File: src/rtl/control_unit.sv
`default_nettype none
// control_unit: four-state (FETCH/DECODE/EX1/EX2) instruction sequencer holding
// PC, IR and flags, with an 8-deep internal call/return stack of {PC, flags}.
module control_unit (
  input  logic        clk,
  input  logic        rst,
  input  logic [15:0] in_ir,
  input  logic [3:0]  in_alu_flags,
  output logic [15:0] out_ir,
  output logic [3:0]  out_flags,
  output logic [7:0]  out_cu_out,
  output logic [8:0]  out_pc,
  output logic        out_alu_enable_out,
  output logic        out_mbs_wr_enable,
  output logic        out_data_memory_read_enable,
  output logic        out_data_memory_wr_enable,
  output logic        out_data_memory_addr_wr_enable,
  output logic        out_reg_write_en,
  output logic        out_reg_read_en
);

  localparam logic [1:0] FETCH  = 2'd0;
  localparam logic [1:0] DECODE = 2'd1;
  localparam logic [1:0] EX1    = 2'd2;
  localparam logic [1:0] EX2    = 2'd3;

  localparam logic [4:0] OP_COPY   = 5'b01000;
  localparam logic [4:0] OP_SET    = 5'b01001;
  localparam logic [4:0] OP_JMP    = 5'b10000;
  localparam logic [4:0] OP_JMPEQ  = 5'b10001;
  localparam logic [4:0] OP_JMPNEQ = 5'b10010;
  localparam logic [4:0] OP_CALL   = 5'b10100;
  localparam logic [4:0] OP_RET    = 5'b10101;
  localparam logic [4:0] OP_GETF   = 5'b11000;
  localparam logic [4:0] OP_SELB   = 5'b11001;
  localparam logic [4:0] OP_WRITE  = 5'b11100;
  localparam logic [4:0] OP_READ   = 5'b11101;

  localparam int STACK_DEPTH = 8;
  localparam logic [3:0] SP_FULL = 4'd8;

  logic [1:0]  state;
  logic [1:0]  state_next;
  logic [15:0] ir;
  logic [8:0]  pc;
  logic [3:0]  flags;
  logic [12:0] stack_mem [STACK_DEPTH];
  logic [3:0]  sp;

  logic [4:0]  opcode;
  logic [8:0]  target;
  logic        is_alu;
  logic        is_valid;
  logic        is_two_ex;
  logic        jump_taken;
  logic        stack_full;
  logic        stack_empty;
  logic [12:0] stack_top;

  assign opcode      = ir[15:11];
  assign target      = ir[10:2];
  assign is_alu      = (opcode[4:3] == 2'b00);
  assign is_two_ex   = (opcode == OP_CALL) || (opcode == OP_WRITE) || (opcode == OP_READ);
  assign stack_full  = (sp == SP_FULL);
  assign stack_empty = (sp == 4'd0);
  // sp counts 0..8; the entry below sp is the top (sp=8 wraps to index 7)
  assign stack_top   = stack_mem[sp[2:0] - 3'd1];

  always_comb begin
    is_valid = is_alu;
    case (opcode)
      OP_COPY, OP_SET, OP_JMP, OP_JMPEQ, OP_JMPNEQ, OP_CALL, OP_RET,
      OP_GETF, OP_SELB, OP_WRITE, OP_READ: is_valid = 1'b1;
      default: ;
    endcase
  end

  always_comb begin
    jump_taken = 1'b0;
    case (opcode)
      OP_JMP:    jump_taken = 1'b1;
      OP_JMPEQ:  jump_taken = flags[0];
      OP_JMPNEQ: jump_taken = ~flags[0];
      default:   jump_taken = 1'b0;
    endcase
  end

  always_ff @(posedge clk) begin
    if (rst) state <= FETCH;
    else     state <= state_next;
  end

  always_comb begin
    state_next = FETCH;
    case (state)
      FETCH:   state_next = DECODE;
      DECODE:  state_next = is_valid ? EX1 : FETCH;
      EX1:     state_next = is_two_ex ? EX2 : FETCH;
      default: state_next = FETCH;
    endcase
  end

  always_ff @(posedge clk) begin
    if (rst) begin
      ir    <= 16'h0000;
      pc    <= 9'h000;
      flags <= 4'h0;
      sp    <= 4'd0;
    end else begin
      case (state)
        FETCH:  ir <= in_ir;
        DECODE: pc <= pc + 9'd1;
        EX1: begin
          if (is_alu) flags <= in_alu_flags;
          if (jump_taken) pc <= target;
          if (opcode == OP_CALL && !stack_full) sp <= sp + 4'd1;
          if (opcode == OP_RET) begin
            if (stack_empty) begin
              pc    <= 9'h000;
              flags <= 4'h0;
            end else begin
              pc    <= stack_top[12:4];
              flags <= stack_top[3:0];
              sp    <= sp - 4'd1;
            end
          end
        end
        default: if (opcode == OP_CALL) pc <= target;
      endcase
    end
  end

  always_ff @(posedge clk) begin
    if (!rst && state == EX1 && opcode == OP_CALL && !stack_full)
      stack_mem[sp[2:0]] <= {pc, flags};
  end

  always_comb begin
    out_cu_out                     = 8'h00;
    out_alu_enable_out             = 1'b0;
    out_mbs_wr_enable              = 1'b0;
    out_data_memory_read_enable    = 1'b0;
    out_data_memory_wr_enable      = 1'b0;
    out_data_memory_addr_wr_enable = 1'b0;
    out_reg_write_en               = 1'b0;
    out_reg_read_en                = 1'b0;
    if (state == EX1) begin
      if (is_alu) begin
        out_alu_enable_out = 1'b1;
        out_reg_write_en   = (ir[13:11] != 3'b111);
      end else begin
        case (opcode)
          OP_COPY: begin
            out_reg_read_en  = 1'b1;
            out_reg_write_en = 1'b1;
          end
          OP_SET: begin
            out_cu_out       = ir[7:0];
            out_reg_write_en = 1'b1;
          end
          OP_GETF: begin
            out_cu_out       = {4'b0000, flags};
            out_reg_write_en = 1'b1;
          end
          OP_SELB: begin
            out_cu_out        = {6'b000000, ir[10:9]};
            out_mbs_wr_enable = 1'b1;
          end
          OP_WRITE, OP_READ: begin
            out_cu_out                     = ir[7:0];
            out_data_memory_addr_wr_enable = 1'b1;
          end
          default: ;
        endcase
      end
    end else if (state == EX2) begin
      case (opcode)
        OP_WRITE: begin
          out_reg_read_en           = 1'b1;
          out_data_memory_wr_enable = 1'b1;
        end
        OP_READ: begin
          out_data_memory_read_enable = 1'b1;
          out_reg_write_en            = 1'b1;
        end
        default: ;
      endcase
    end
  end

  assign out_ir    = ir;
  assign out_flags = flags;
  assign out_pc    = pc;

endmodule
`default_nettype wire

File: config.mk
export PLATFORM = asap7
export DESIGN_NAME = control_unit
export DESIGN_NICKNAME = d
export VERILOG_FILES = /design/src/rtl/control_unit.sv
export SDC_FILE = /design/constraint.sdc
export NUM_CORES = 1
export LEC_CHECK = 0
export BUFFER_PORTS_ARGS = -buffer_cell BUFx4_ASAP7_75t_R
export CAP_MARGIN = 5
export CORE_UTILIZATION = 40
export CORNER = TC
export CTS_CLUSTER_DIAMETER = 40
export DETAILED_ROUTE_END_ITERATION = 10
export GPL_ROUTABILITY_DRIVEN = 0
export PLACE_DENSITY = 0.59
export SYNTH_ARGS = -nofsm -noshare
export SYNTH_HDL_FRONTEND = slang
export SYNTH_SLANG_ARGS = --single-unit
File: constraint.sdc
# times in ps, capacitances in fF
create_clock -name clk -period 490 [get_ports clk]
set_input_delay 122.5 -clock clk [delete_from_list [all_inputs] [get_ports clk]]
set_output_delay 122.5 -clock clk [all_outputs]
set_load 3 [all_outputs]
======== Word level (Yosys, flattened, before mapping) ========
Memories as Yosys holds them, arrays and structs flattened.
Index checks and enable logic that the tools add are counted.
W data, S select, Z words.
storage, ports and cells
  memories kept ........................... 1
  bits in writable memories ............... 104
  output and inout port bits .............. 44
  bits of input ports ..................... 22
  register bits ........................... 35
  logic and storage cells ................. 89
operators by class
  equal/unequal tests ..................... 17
  bitwise operators ....................... 2
  add/sub/neg operators ................... 4
  reduce and logical (&&, ||, !) cells .... 19
  multiplexer cells ....................... 41
memories
  memory     depth  bits a word  rd ports  clocked after Yosys merged registers in  wr ports  RTL line  source
  stack_mem  8      13           1         0                                        1         47        logic [12:0] stack_mem [STACK_DEPTH];
operators with widths
  operator               number
  $eq A5 B5 Y1 const B   9
  $mux W9                4
  $pmux W9 S3            1
  $mux W4                6
  $pmux W8 S3            1
  $mux W1                23
  $mux W8                2
  $reduce_or A11 Y1      1
  $eq A5 B4 Y1 const B   2
  $add A9 B1 Y9 const B  1
  $ne A3 B3 Y1 const B   2
  $pmux W2 S3            1
  $reduce_or A3 Y1       2
  $add A4 B1 Y4 const B  1
  $eq A2 B2 Y1 const B   2
  $eq A4 B4 Y1 const B   1
  $logic_and A1 B1 Y1    4
  $logic_not A2 Y1       2
  $logic_not A4 Y1       1
  $mux W2                2
  $sub A4 B1 Y4 const B  1
  $pmux W1 S3            1
  $reduce_and A3 Y1      1
  $reduce_bool A3 Y1     1
  other kinds (8)        11

======== Longest topological paths before layout ========
Gate-level depths: netlist (run 1).
  depth in word-level cells ............... 6
  mapped depth ............................ 9
  gate-level depth less buffers ........... 6

======== Least setup slack after synthesis (run 1) ========
Ideal clock, no wire load.
  kind .................................... register -> output
  from .................................... register ir[11] (netlist: out_ir[11])
  to ...................................... output port out_cu_out[0]
  cell stages (with the launch flop) ...... 7
  arrival time ............................ 246.2 ps
  path slack .............................. 121.3 ps
  buffers on the path ..................... 2
  data required time ...................... 367.5 ps
  path through ............................ DFFHQNx1 BUFx2 OR3x1 OA21x2 OR4x1 BUFx2 OAI22x1
between the ends
  word-level cells in the longest chain between the ends .. 5
  elaborated cells between the ends (all ways) .. 9
  classes of those cells .................. eq/ne: 5; mux: 3; reduce/logical: 1
ends and longest elaborated chain
  element                                       RTL line  source
  start, declared                               44        logic [15:0] ir;
  start signal, assigned                        111       FETCH: ir <= in_ir;
  $eq A5 B5 Y1 or $eq A5 B4 Y1 (tied branches)  152       case (opcode)
  $reduce_or A3 Y1 (no line)                    --
  $pmux W8 S3 (*)                               152
  $mux W8 (*)                                   148       if (is_alu) begin
  $mux W8 (*)                                   147       if (state == EX1) begin
  end, declared                                 11        output logic [7:0] out_cu_out,
Every way passes the cells marked *; elsewhere a longest branch is shown, timed or not.

======== Final worst setup path (run 1) ========
  from .................................... register ir[15] (netlist: out_ir[15])
  to ...................................... output port out_cu_out[1]
between the ends
  word-level cells in the longest chain between the ends .. 5
  elaborated cells between the ends (all ways) .. 10
  classes of those cells .................. eq/ne: 5; mux: 3; reduce/logical: 2
ends and longest elaborated chain
  element                                       RTL line
  $eq A5 B5 Y1 or $eq A5 B4 Y1 (tied branches)  152
  $reduce_or A3 Y1 (no line)                    --
  $pmux W8 S3                                   152
  $mux W8 (*)                                   148
  $mux W8 (*)                                   147
Marks and branches as above.

==> results of run 1 <==
report_power, final:
group / internal [mW] / switching, mW
Combinational: 0.0629 / 0.0609
Sequential: 0.358 / 0.0195
Clock: 0.300 / 0.139
through the flow:
stage,cell area (um2),hold slack (ps),setup WS [ps],instances
floorplan,102.5,53.65,121.3,813
CTS,116.0,56.01,5.602,981
global placement,108.9,54.88,77.77,949
global route,116.2,55.09,7.818,983
detailed placement,108.9,55.96,71.74,949
finish,116.2,55.91,18.35,983
cell families after synthesis:
group,synth area share [%]
DFF,39.56
and+or+nand+nor,22.58
xor gates and xnor gates,1.409
AOI/OAI and AO/OA,28.00
buffers and inverters,8.452
cells in the mapped netlist:
master    instances  share of area (%)
OR5x1             3               0.34
OR4x1             3               0.30
NAND3x1           1               0.16
XOR2x2            1               0.16
DFFHQNx1        139                 40
INVx3             2               0.14
AO222x2           1               0.17
NAND2x2           2               0.28
AND5x2            1               0.28
AOI21x1           4               0.46
OA211x2          67                7.6
OAI22x1          12                1.7
NOR2x1           16                1.4
OA22x2            2               0.28
AND4x2            1               0.11
AND4x1            3               0.30
OA21x2          113                 11
AND2x2           11               0.94
AO22x1            1               0.13
OAI21x1           2               0.23
AND5x1            2               0.23
OR2x2            12                1.0
OR3x1            49                4.2
BUFx3            14                1.2
AO32x1           12                1.4
INVx2             3               0.17
INVx1            76                3.2
AOI221x1          1               0.20
AND3x1           15                1.3
BUFx2            38                2.7
AO221x1           1               0.14
NAND2x1         138                 12
AO21x1           52                4.4
XNOR2x2           8                1.3
BUFx6f            7                1.0
final cells by class:
| type | count | area [um2] |
|---|---|---|
| Fill cell | 1207 | 133.2 |
| Clock inverter | 2 | 0.1458 |
| Multi-Input combinational cell | 534 | 53.35 |
| Inverter | 81 | 3.645 |
| Timing Repair Buffer | 81 | 8.209 |
| Tap cell | 116 | 3.383 |
| Clock buffer | 30 | 6.940 |
| Sequential cell | 139 | 40.58 |
routing by layer:
| layer | vias to the layer above | global-route usage [%] | part of all wire [%] |
|---|---|---|---|
| M5 | 0 | 2.086 | 1.8 |
| M2 | 4167 | 20.90 | 42 |
| M7 | - | 0 | 0 |
| M4 | 43 | 2.055 | 8.2 |
| M1 | 2870 | - | - |
| M6 | 0 | 0 | 0 |
| M3 | 404 | 16.98 | 48 |
placed cells by master (no fill, tap or decap), types with 2 or more instances in the layout:
cell	instances
NAND2x1	138
DFFHQNx1	137
OA21x2	113
INVx1	76
OA211x2	67
BUFx4	66
AO21x1	52
OR3x1	49
BUFx10	19
NOR2x1	16
AND3x1	15
BUFx3	14
OAI22x1	12
OR2x2	12
AO32x1	12
AND2x2	10
XNOR2x2	8
BUFx24	6
INVx3	4
AOI21x1	4
BUFx4f	4
INVx2	3
AND4x1	3
OR5x1	3
OR4x1	2
NAND2x2	2
OAI21x1	2
OA22x2	2
AND5x1	2
what timing repair did:
| item | CTS | global route |
|---|---|---|
| setup buffers | 0 | 2 |
| endpoints found under the setup margin | 8 | 5 |
| gates resized for setup | 2 | 1 |
| cloned | 0 | 0 |
| hold buffers | 0 | 0 |
worst min-delay path by stage:
stage	start	endpoint	slack (ps)	cells past startpoint
floorplan	stack_mem[3][12]	stack_mem[3][12]	54	1
global placement	stack_mem[3][12]	stack_mem[3][12]	55	1
detailed placement	stack_mem[3][12]	stack_mem[3][12]	56	1
CTS	stack_mem[3][12]	stack_mem[3][12]	56	1
global route	rst	sp[2]	55	2
finish	stack_mem[3][12]	stack_mem[3][12]	56	1
state kept, by name, summed over array words and instances (netlist names):
name       flops
out_flags      4
out_ir        16
out_pc         9
sp             4
stack_mem    104
state          2
worst max-delay path, cell delays in order (launching register included):
cell      delay, ps
DFFHQNx2         73
INVx3            20
OR3x1            30
OA21x2           18
OR4x2            66
OAI22x1          22
BUFx4            32
==> impl_metrics.csv, run 1 <==
group,metric,value,unit
status,status,"complete, no violations",
cells_and_area,final_util,46.60,%
floorplanning,core_area,249.5,um2
worst_setup_path,cp-end-kind,"output port",
global_routing,grt_max_degree,93,
pwr,vdd_ir_drop_max,2.678,mV
worst_setup_path,cp-start-kind,"register",
timing,rsz0062_at_grt,"false",
floorplanning,start_util,41.08,%
synth,syn_inst,813,
pwr,power,0.9402,mW
cts,htreeDepth,4,
synth,yosysWarnings,1,
min_path,hp-class,"register to register",
cts,cts_sinks,139,
worst_setup_path,arrival,349,ps
routing,first_pass_iters,4,
cells_and_area,finalNetCount,876,
timing,relSlewSlack,18.80,%
floorplanning,rows,58,
worst_setup_path,cp-startpoint,"out_ir[15]",
timing,worst_pin_slew,259.8,ps
synth,yosysSeqAreaShare,39.56,%
routing,drc,0,
worst_setup_path,crit_fanout,8,
cells_and_area,num_antenna_cells,0,
timing,final-hold-violation-count,0,
synth,synth-seq-cells,139,
cts,cts.clk_slew.worst_paths,16,ps
routing,ant_nets,0,
timing,fmax,2.120,GHz
routing,m3WireLength,1.108,mm
routing,drt_iter0_markers,174,
cts,clockBufferDepth,2,
cts,cts_buffers,17,
synth,synthesis.area,102.5,um2
pwr,power.leakage,116.7,nW
global_routing,grt_pass1_vias,6627,
routing,drt-total-wl,2.306,mm
timing,clock_skew,6.032,ps
cells_and_area,area_delta_synth_final,13.45,%
worst_setup_path,timing.rr.end,"stack_mem[1][1]",
synth,ys_types,35,
timing,final_max_slew_viol_count,0,
floorplanning,fp.dieArea,324.2,um2
worst_setup_path,worstSetupPathType,"register to output port",
cells_and_area,layout-drive-gt1-share,39.22,%
synth,syn_avg_cell_area,0.1260,um2
routing,m2_length,965,um
floorplanning,ioPinCount,66,
worst_setup_path,r2r-start,"sp[1]",
global_routing,grt_overflow,0,
cts,cts_root_buf,"BUFx4",
placement,dpl.hpwl,1.553,mm
worst_setup_path,reg2reg_depth,5,
synth,syn_nets,835,
cts,clk_latency,85,ps
flow_run,max_cap_viol_count,0,
timing,fin_setup_tns,0,ps
worst_setup_path,required,368,ps
routing,wire_per_inst,2.346,um
global_routing,grt_use_total,8.611,%
routing,viasPerCell,7.613,
routing,vias,7484,
timing,fin_crit_sh,96.26,%
timing,layout_min_cycle_time,471.7,ps
worst_setup_path,r2r_slack,47,ps
routing,m4_length,190,um
pwr,p_per_area,8088,nW/um2
floorplanning,die_h,18.01,um
global_routing,grt_pass1_wl,3.528,mm
worst_setup_path,endpoint,"out_cu_out[1]",
floorplanning,die_w,18.01,um
placement,port_buffers,65,
cts,tritoncts,"built",
timing,setup_violations,0,
Power figures use the tool's default switching activity.
==> run 2: changes to the inputs <==
Settings changed: PLACE_DENSITY 0.59 to 0.71.
==> run 2 against run 1 <==
Compared with the run above: sequential cell count unchanged; maximum frequency down 1.3%; sequential share of layout area increased by 0.50 points; register-to-register slack gained 54 ps; global-route usage shrank 0.72 points; worst hold slack worse by 0.18 ps; critical path type unchanged; critical endpoint is now out_cu_out[0]; largest power group is now sequential cells.
==> impl_metrics.csv, run 2 (synthesis gave the netlist of run 1 again) <==
group,metric,value,unit
status,status,"complete, no violations",
worst_setup_path,crit_family,"simple AND/OR/NAND/NOR gates",
placement,pre_cts_ws,74.03,ps
cts,tritoncts,"built",
cells_and_area,layout-drive-gt1-share,39.08,%
pwr,vdd_ir_drop_max,4.876,mV
routing,ant_nets,0,
worst_setup_path,crit_path_cell_trace,"INVx3 > OR3x1 > OA21x2 > OR4x2 > OAI22x1 > BUFx4",
cts,htreeDepth,4,
cts,clockBufferDepth,2,
worst_setup_path,path_buf_inv,2,
placement,port_buffers,65,
routing,drc,0,
min_path,holdCritStartpoint,"stack_mem[3][12]",
cells_and_area,n_fill_cell,1240,
floorplanning,start_util,41.08,%
min_path,hold_end,"stack_mem[3][12]",
timing,fmax,2.094,GHz
cells_and_area,multi_input_area,53.35,um2
worst_setup_path,cp-end-kind,"output port",
global_routing,grt_use_total,7.890,%
global_routing,grt_overflow,0,
global_routing,grt_pass1_wl,3.290,mm
routing,wire_per_inst,2.152,um
cts,clk_latency,84,ps
routing,vias,7321,
timing,setup_violations,0,
routing,drt-total-wl,2.111,mm
worst_setup_path,reg2reg_depth,6,
cells_and_area,layout_common_cells,"NAND2x1, DFFHQNx1, OA21x2, INVx1, OA211x2",
min_path,hold_depth,1,
cells_and_area,regArea,40.58,um2
timing,layout_min_cycle_time,477.6,ps
min_path,hp-class,"register to register",
floorplanning,fp.dieArea,324.2,um2
timing,clock_skew,5.262,ps
worst_setup_path,worstSetupPathType,"register to output port",
worst_setup_path,crit_fanout,10,
floorplanning,rows,58,
cts,cts_setup_buffers,0,
cells_and_area,largest_register_ffs,104,
worst_setup_path,cp-start-kind,"register",
floorplanning,die_h,18.01,um
timing,fin_setup_tns,0,ps
routing,first_pass_iters,4,
worst_setup_path,arrival,355,ps
cells_and_area,num_antenna_cells,0,
global_routing,grt_pass1_vias,6378,
worst_setup_path,cp_slowest_stage_delay,79,ps
global_routing,grt_max_degree,60,
pwr,p_per_area,7471,nW/um2
cts,cts.clk_slew.worst_paths,15,ps
worst_setup_path,r2r_slack,101,ps
timing,fin_ws,12.35,ps
pwr,power,0.8562,mW
placement,dpl.hpwl,1.409,mm
timing,final-hold-violation-count,0,
cells_and_area,finalNetCount,874,
routing,viasPerCell,7.463,
cts,cts_sinks,139,
cts,ctsHoldBuffers,0,
timing,relSlewSlack,51.35,%
worst_setup_path,required,368,ps
floorplanning,core_area,249.5,um2
timing,worst_pin_slew,155.7,ps
worst_setup_path,r2r-start,"out_ir[14]",
timing,rsz0062_at_grt,"false",
timing,fin_crit_sh,97.48,%
routing,drt_iter0_markers,140,
worst_setup_path,timing.rr.end,"stack_mem[6][1]",
cells_and_area,final_util,45.94,%
timing,final_max_slew_viol_count,0,
cells_and_area,area_delta_synth_final,11.84,%
flow_run,max_cap_viol_count,0,
floorplanning,ioPinCount,66,
floorplanning,die_w,18.01,um
worst_setup_path,cp_slowest_cell,"DFFHQNx2",
cts,ctsResizeCount,2,
cells_and_area,final_common_cell,"NAND2x1",
cts,cts_root_buf,"BUFx4",
cts,cts_buffers,17,
pwr,power.leakage,113.9,nW
[run 2: worst max path at each step]
| stage | to | from | cells past startpoint |
|---|---|---|---|
| floorplan | out_cu_out[0] | out_ir[11] | 6 |
| global placement | out_cu_out[2] | out_ir[15] | 6 |
| detailed placement | out_cu_out[1] | out_ir[15] | 6 |
| CTS | out_reg_read_en | state[1] | 6 |
| global route | out_cu_out[1] | out_ir[15] | 6 |
| finish | out_cu_out[0] | out_ir[15] | 6 |
[run 2: routing by layer]
metal	vias to the layer above	wire length, um	track usage, %	part of all wire [%]
M5	0	31	1.561	1.5
M7	-	0	0	0
M6	0	0	0	0
M4	37	177	2.393	8.4
M2	4060	932	19.86	44
M3	358	970	14.81	46
M1	2866	-	-	-
[run 2: final cells by class]
| type | count | share of cell area, % |
|---|---|---|
| repair buffers | 79 | 7.010 |
| well taps | 116 | 2.952 |
| multi-input cells | 534 | 46.55 |
| clock inverters | 7 | 0.4707 |
| clock buffers | 25 | 4.427 |
| inverters | 81 | 3.181 |
| flip-flops and latches | 139 | 35.41 |
[run 2: through the flow]
step | instances | instance area (um2) | hold slack [ps]
5_1_grt | 981 | 114.6 | 55.38
3_3_place_gp | 949 | 108.9 | 55.17
2_1_floorplan | 813 | 102.5 | 53.65
6_report | 981 | 114.6 | 55.72
3_5_place_dp | 949 | 108.9 | 55.91
4_1_cts | 981 | 114.5 | 55.94
[run 2: power breakdown]
group          total [mW]  switching (mW)  internal, mW
Clock               0.357           0.138         0.219
Sequential          0.377          0.0190         0.358
Combinational       0.122          0.0599        0.0622
Total               0.856           0.217         0.640
==> run 3: changes to the inputs <==
Settings changed: ABC_AREA set to 1, CORE_UTILIZATION 40 to 47, PLACE_DENSITY 0.71 to 0.79.
==> run 3 against run 2 <==
Compared with the run above: sequential share of layout area down 4.3 points; critical path depth up 2; register-to-register slack worse by 29 ps; highest routed layer unchanged; worst hold slack worse by 4.2 ps.
==> impl_metrics.csv, run 3 <==
group,metric,value,unit
status,status,"complete, no violations",
floorplanning,fp.dieArea,314.1,um2
routing,drc,0,
cts,cts_root_buf,"BUFx4",
pwr,internal_power,0.7032,mW
cts,tritoncts,"built",
pwr,power,0.9717,mW
cts,cts_sinks,139,
min_path,hp-class,"register to register",
flow_run,max_cap_viol_count,0,
cells_and_area,stdcell_area,130.3,um2
pwr,pwr-share-comb,17.0,%
placement,pre_cts_ws,42.06,ps
synth,ys_types,38,
pwr,p_sw_share,27.61,%
cts,cts_buffers,17,
worst_setup_path,cp-end-kind,"output port",
placement,place_area,123.3,um2
cells_and_area,area_delta_synth_final,12.11,%
global_routing,m3_usage,16.96,%
cells_and_area,final_common_cell,"DFFHQNx1",
timing,rsz0062_at_grt,"false",
synth,yosysWarnings,1,
routing,first_pass_iters,3,
placement,dpl.hpwl,1.615,mm
routing,vias,7682,
synth,synthesis.area,116.2,um2
global_routing,grt_pass1_wl,3.573,mm
synth,synth-seq-cells,139,
pwr,switchingPower,0.2683,mW
floorplanning,core_area,241.0,um2
worst_setup_path,cp-start-kind,"register",
cts,clk_latency,86,ps
synth,syn_inst,893,
timing,worst_pin_slew,176.4,ps
worst_setup_path,crit_fanout,7,
timing,fin_setup_tns,0,ps
synth,netlist_top_cells_area,"DFFHQNx1, NOR2x1, OAI21x1",
timing,relSlewSlack,44.87,%
cells_and_area,layout_common_cells,"DFFHQNx1, NOR2x1, INVx1, OAI21x1, AOI21x1",
synth,ys.flop_type,"DFFHQNx1",
global_routing,grt_util_m2,21.20,%
worst_setup_path,arrival,353,ps
cts,ctsHoldBuffers,0,
timing,fmax,2.102,GHz
global_routing,grt.busiest_layer,"M2",
synth,yosysTopAreaCellShare,34.89,%
global_routing,grt_use_total,8.717,%
global_routing,grt_max_degree,28,
routing,ant_nets,0,
timing,fin_ws,14.37,ps
timing,final-hold-violation-count,0,
timing,fin_crit_sh,97.07,%
worst_setup_path,worstSetupPathType,"register to output port",
floorplanning,die_w,17.72,um
pwr,p_per_area,7460,nW/um2
floorplanning,start_util,48.21,%
synth,synth_most_common_cell,"DFFHQNx1",
timing,final_max_slew_viol_count,0,
cells_and_area,largest_register_ffs,104,
routing,drt_iter0_markers,124,
global_routing,grt_util_m4,2.633,%
global_routing,grt_pass1_vias,7051,
synth,syn_avg_cell_area,0.1301,um2
cells_and_area,n_fill_cell,1165,
placement,port_buffers,65,
routing,wire_per_inst,2.060,um
pwr,vdd_ir_drop_max,2.959,mV
worst_setup_path,required,368,ps
routing,viasPerCell,7.146,
synth,yosysSeqAreaShare,34.89,%
cts,clockBufferDepth,2,
timing,layout_min_cycle_time,475.6,ps
cells_and_area,layout-drive-gt1-share,23.52,%
synth,syn_nets,915,
floorplanning,die_h,17.72,um
timing,clock_skew,7.232,ps
pwr,p_clk_share,43.5,%
floorplanning,rows,57,
floorplanning,ioPinCount,66,
synth,netlist_top_cells_count,"DFFHQNx1, NOR2x1, INVx1",
synth,async_reset_ff_share,0,%
cells_and_area,finalNetCount,970,
global_routing,grt_overflow,0,
cts,htreeDepth,4,
timing,setup_violations,0,
synth,synth_top_area_cell,"DFFHQNx1",
pwr,sequentialPowerShare,39.5,%
pwr,power.leakage,128.7,nW
cells_and_area,num_antenna_cells,0,
routing,drt-total-wl,2.214,mm
cts,cts.clk_slew.worst_paths,16,ps
run 3: final cells by class:
cell class	instances	area [um2]	area share (%)
flip-flops and latches	139	40.58	31.15
clock buffers	25	6.167	4.735
multi-input cells	590	65.70	50.44
clock inverters	7	0.6124	0.4701
well taps	114	3.324	2.552
inverters	110	5.001	3.839
repair buffers	90	8.879	6.817
run 3: path summary, 6_finish.rpt:
path                        start         endpoint  slack [ps]  cells past startpoint
setup / recovery       out_ir[11]    out_cu_out[4]          14                      8
hold / removal    stack_mem[2][6]  stack_mem[2][6]          52                      1
setup reg to reg         state[0]  stack_mem[5][1]          71                      8
hold reg to reg   stack_mem[2][6]  stack_mem[2][6]          52                      1
run 3: kinds of logic (layout without fill, tap and decap cells):
| group | Yosys count | after routing | share of synthesized area (%) |
|---|---|---|---|
| compound gates | 270 | 270 | 27.57 |
| flops | 139 | 139 | 34.89 |
| buf+inv | 164 | 232 | 8.571 |
| xor+xnor | 4 | 4 | 0.5521 |
| simple gates | 316 | 316 | 28.42 |
run 3: worst max-delay path: stages (launching register included):
cell	delay [ps]
DFFHQNx1	50
BUFx3	29
INVx1	26
NAND3x1	26
AO21x1	28
INVx1	17
OAI21x1	39
NOR2x1	19
BUFx4	32
run 3: per-stage QoR:
step / utilization, % / cells / hold slack [ps]
2_1_floorplan: - / 893 / 49.46
3_3_place_gp: 51.14 / 1041 / 51.41
3_5_place_dp: 51.14 / 1041 / 51.47
4_1_cts: 53.96 / 1073 / 51.44
5_1_grt: 54.05 / 1075 / 52.67
6_report: 54.05 / 1075 / 51.51
run 3: metal layers:
layer / routed length, um / vias to the layer above
M2: 908 / 4238
M1: - / 3052
M4: 195 / 36
M3: 1075 / 356
M7: 0 / -
M5: 34 / 0
M6: 0 / 0
run 3: timing repair:
item	4_1_cts	5_1_grt
pin swaps	1	2
setup buffers	0	2
gates resized for setup	1	2
cloned	0	0
endpoints found under the setup margin	3	6
run 3: power groups by stage:
stage | clock [mW] | sequential, mW | combinational (mW)
6_report | 0.423 | 0.384 | 0.165
3_3_place_gp | 0 | 0.394 | 0.165
3_5_place_dp | 0 | 0.394 | 0.165
5_1_grt | 0.435 | 0.384 | 0.173
2_1_floorplan | 0 | 0.387 | 0.132
4_1_cts | 0.424 | 0.384 | 0.166
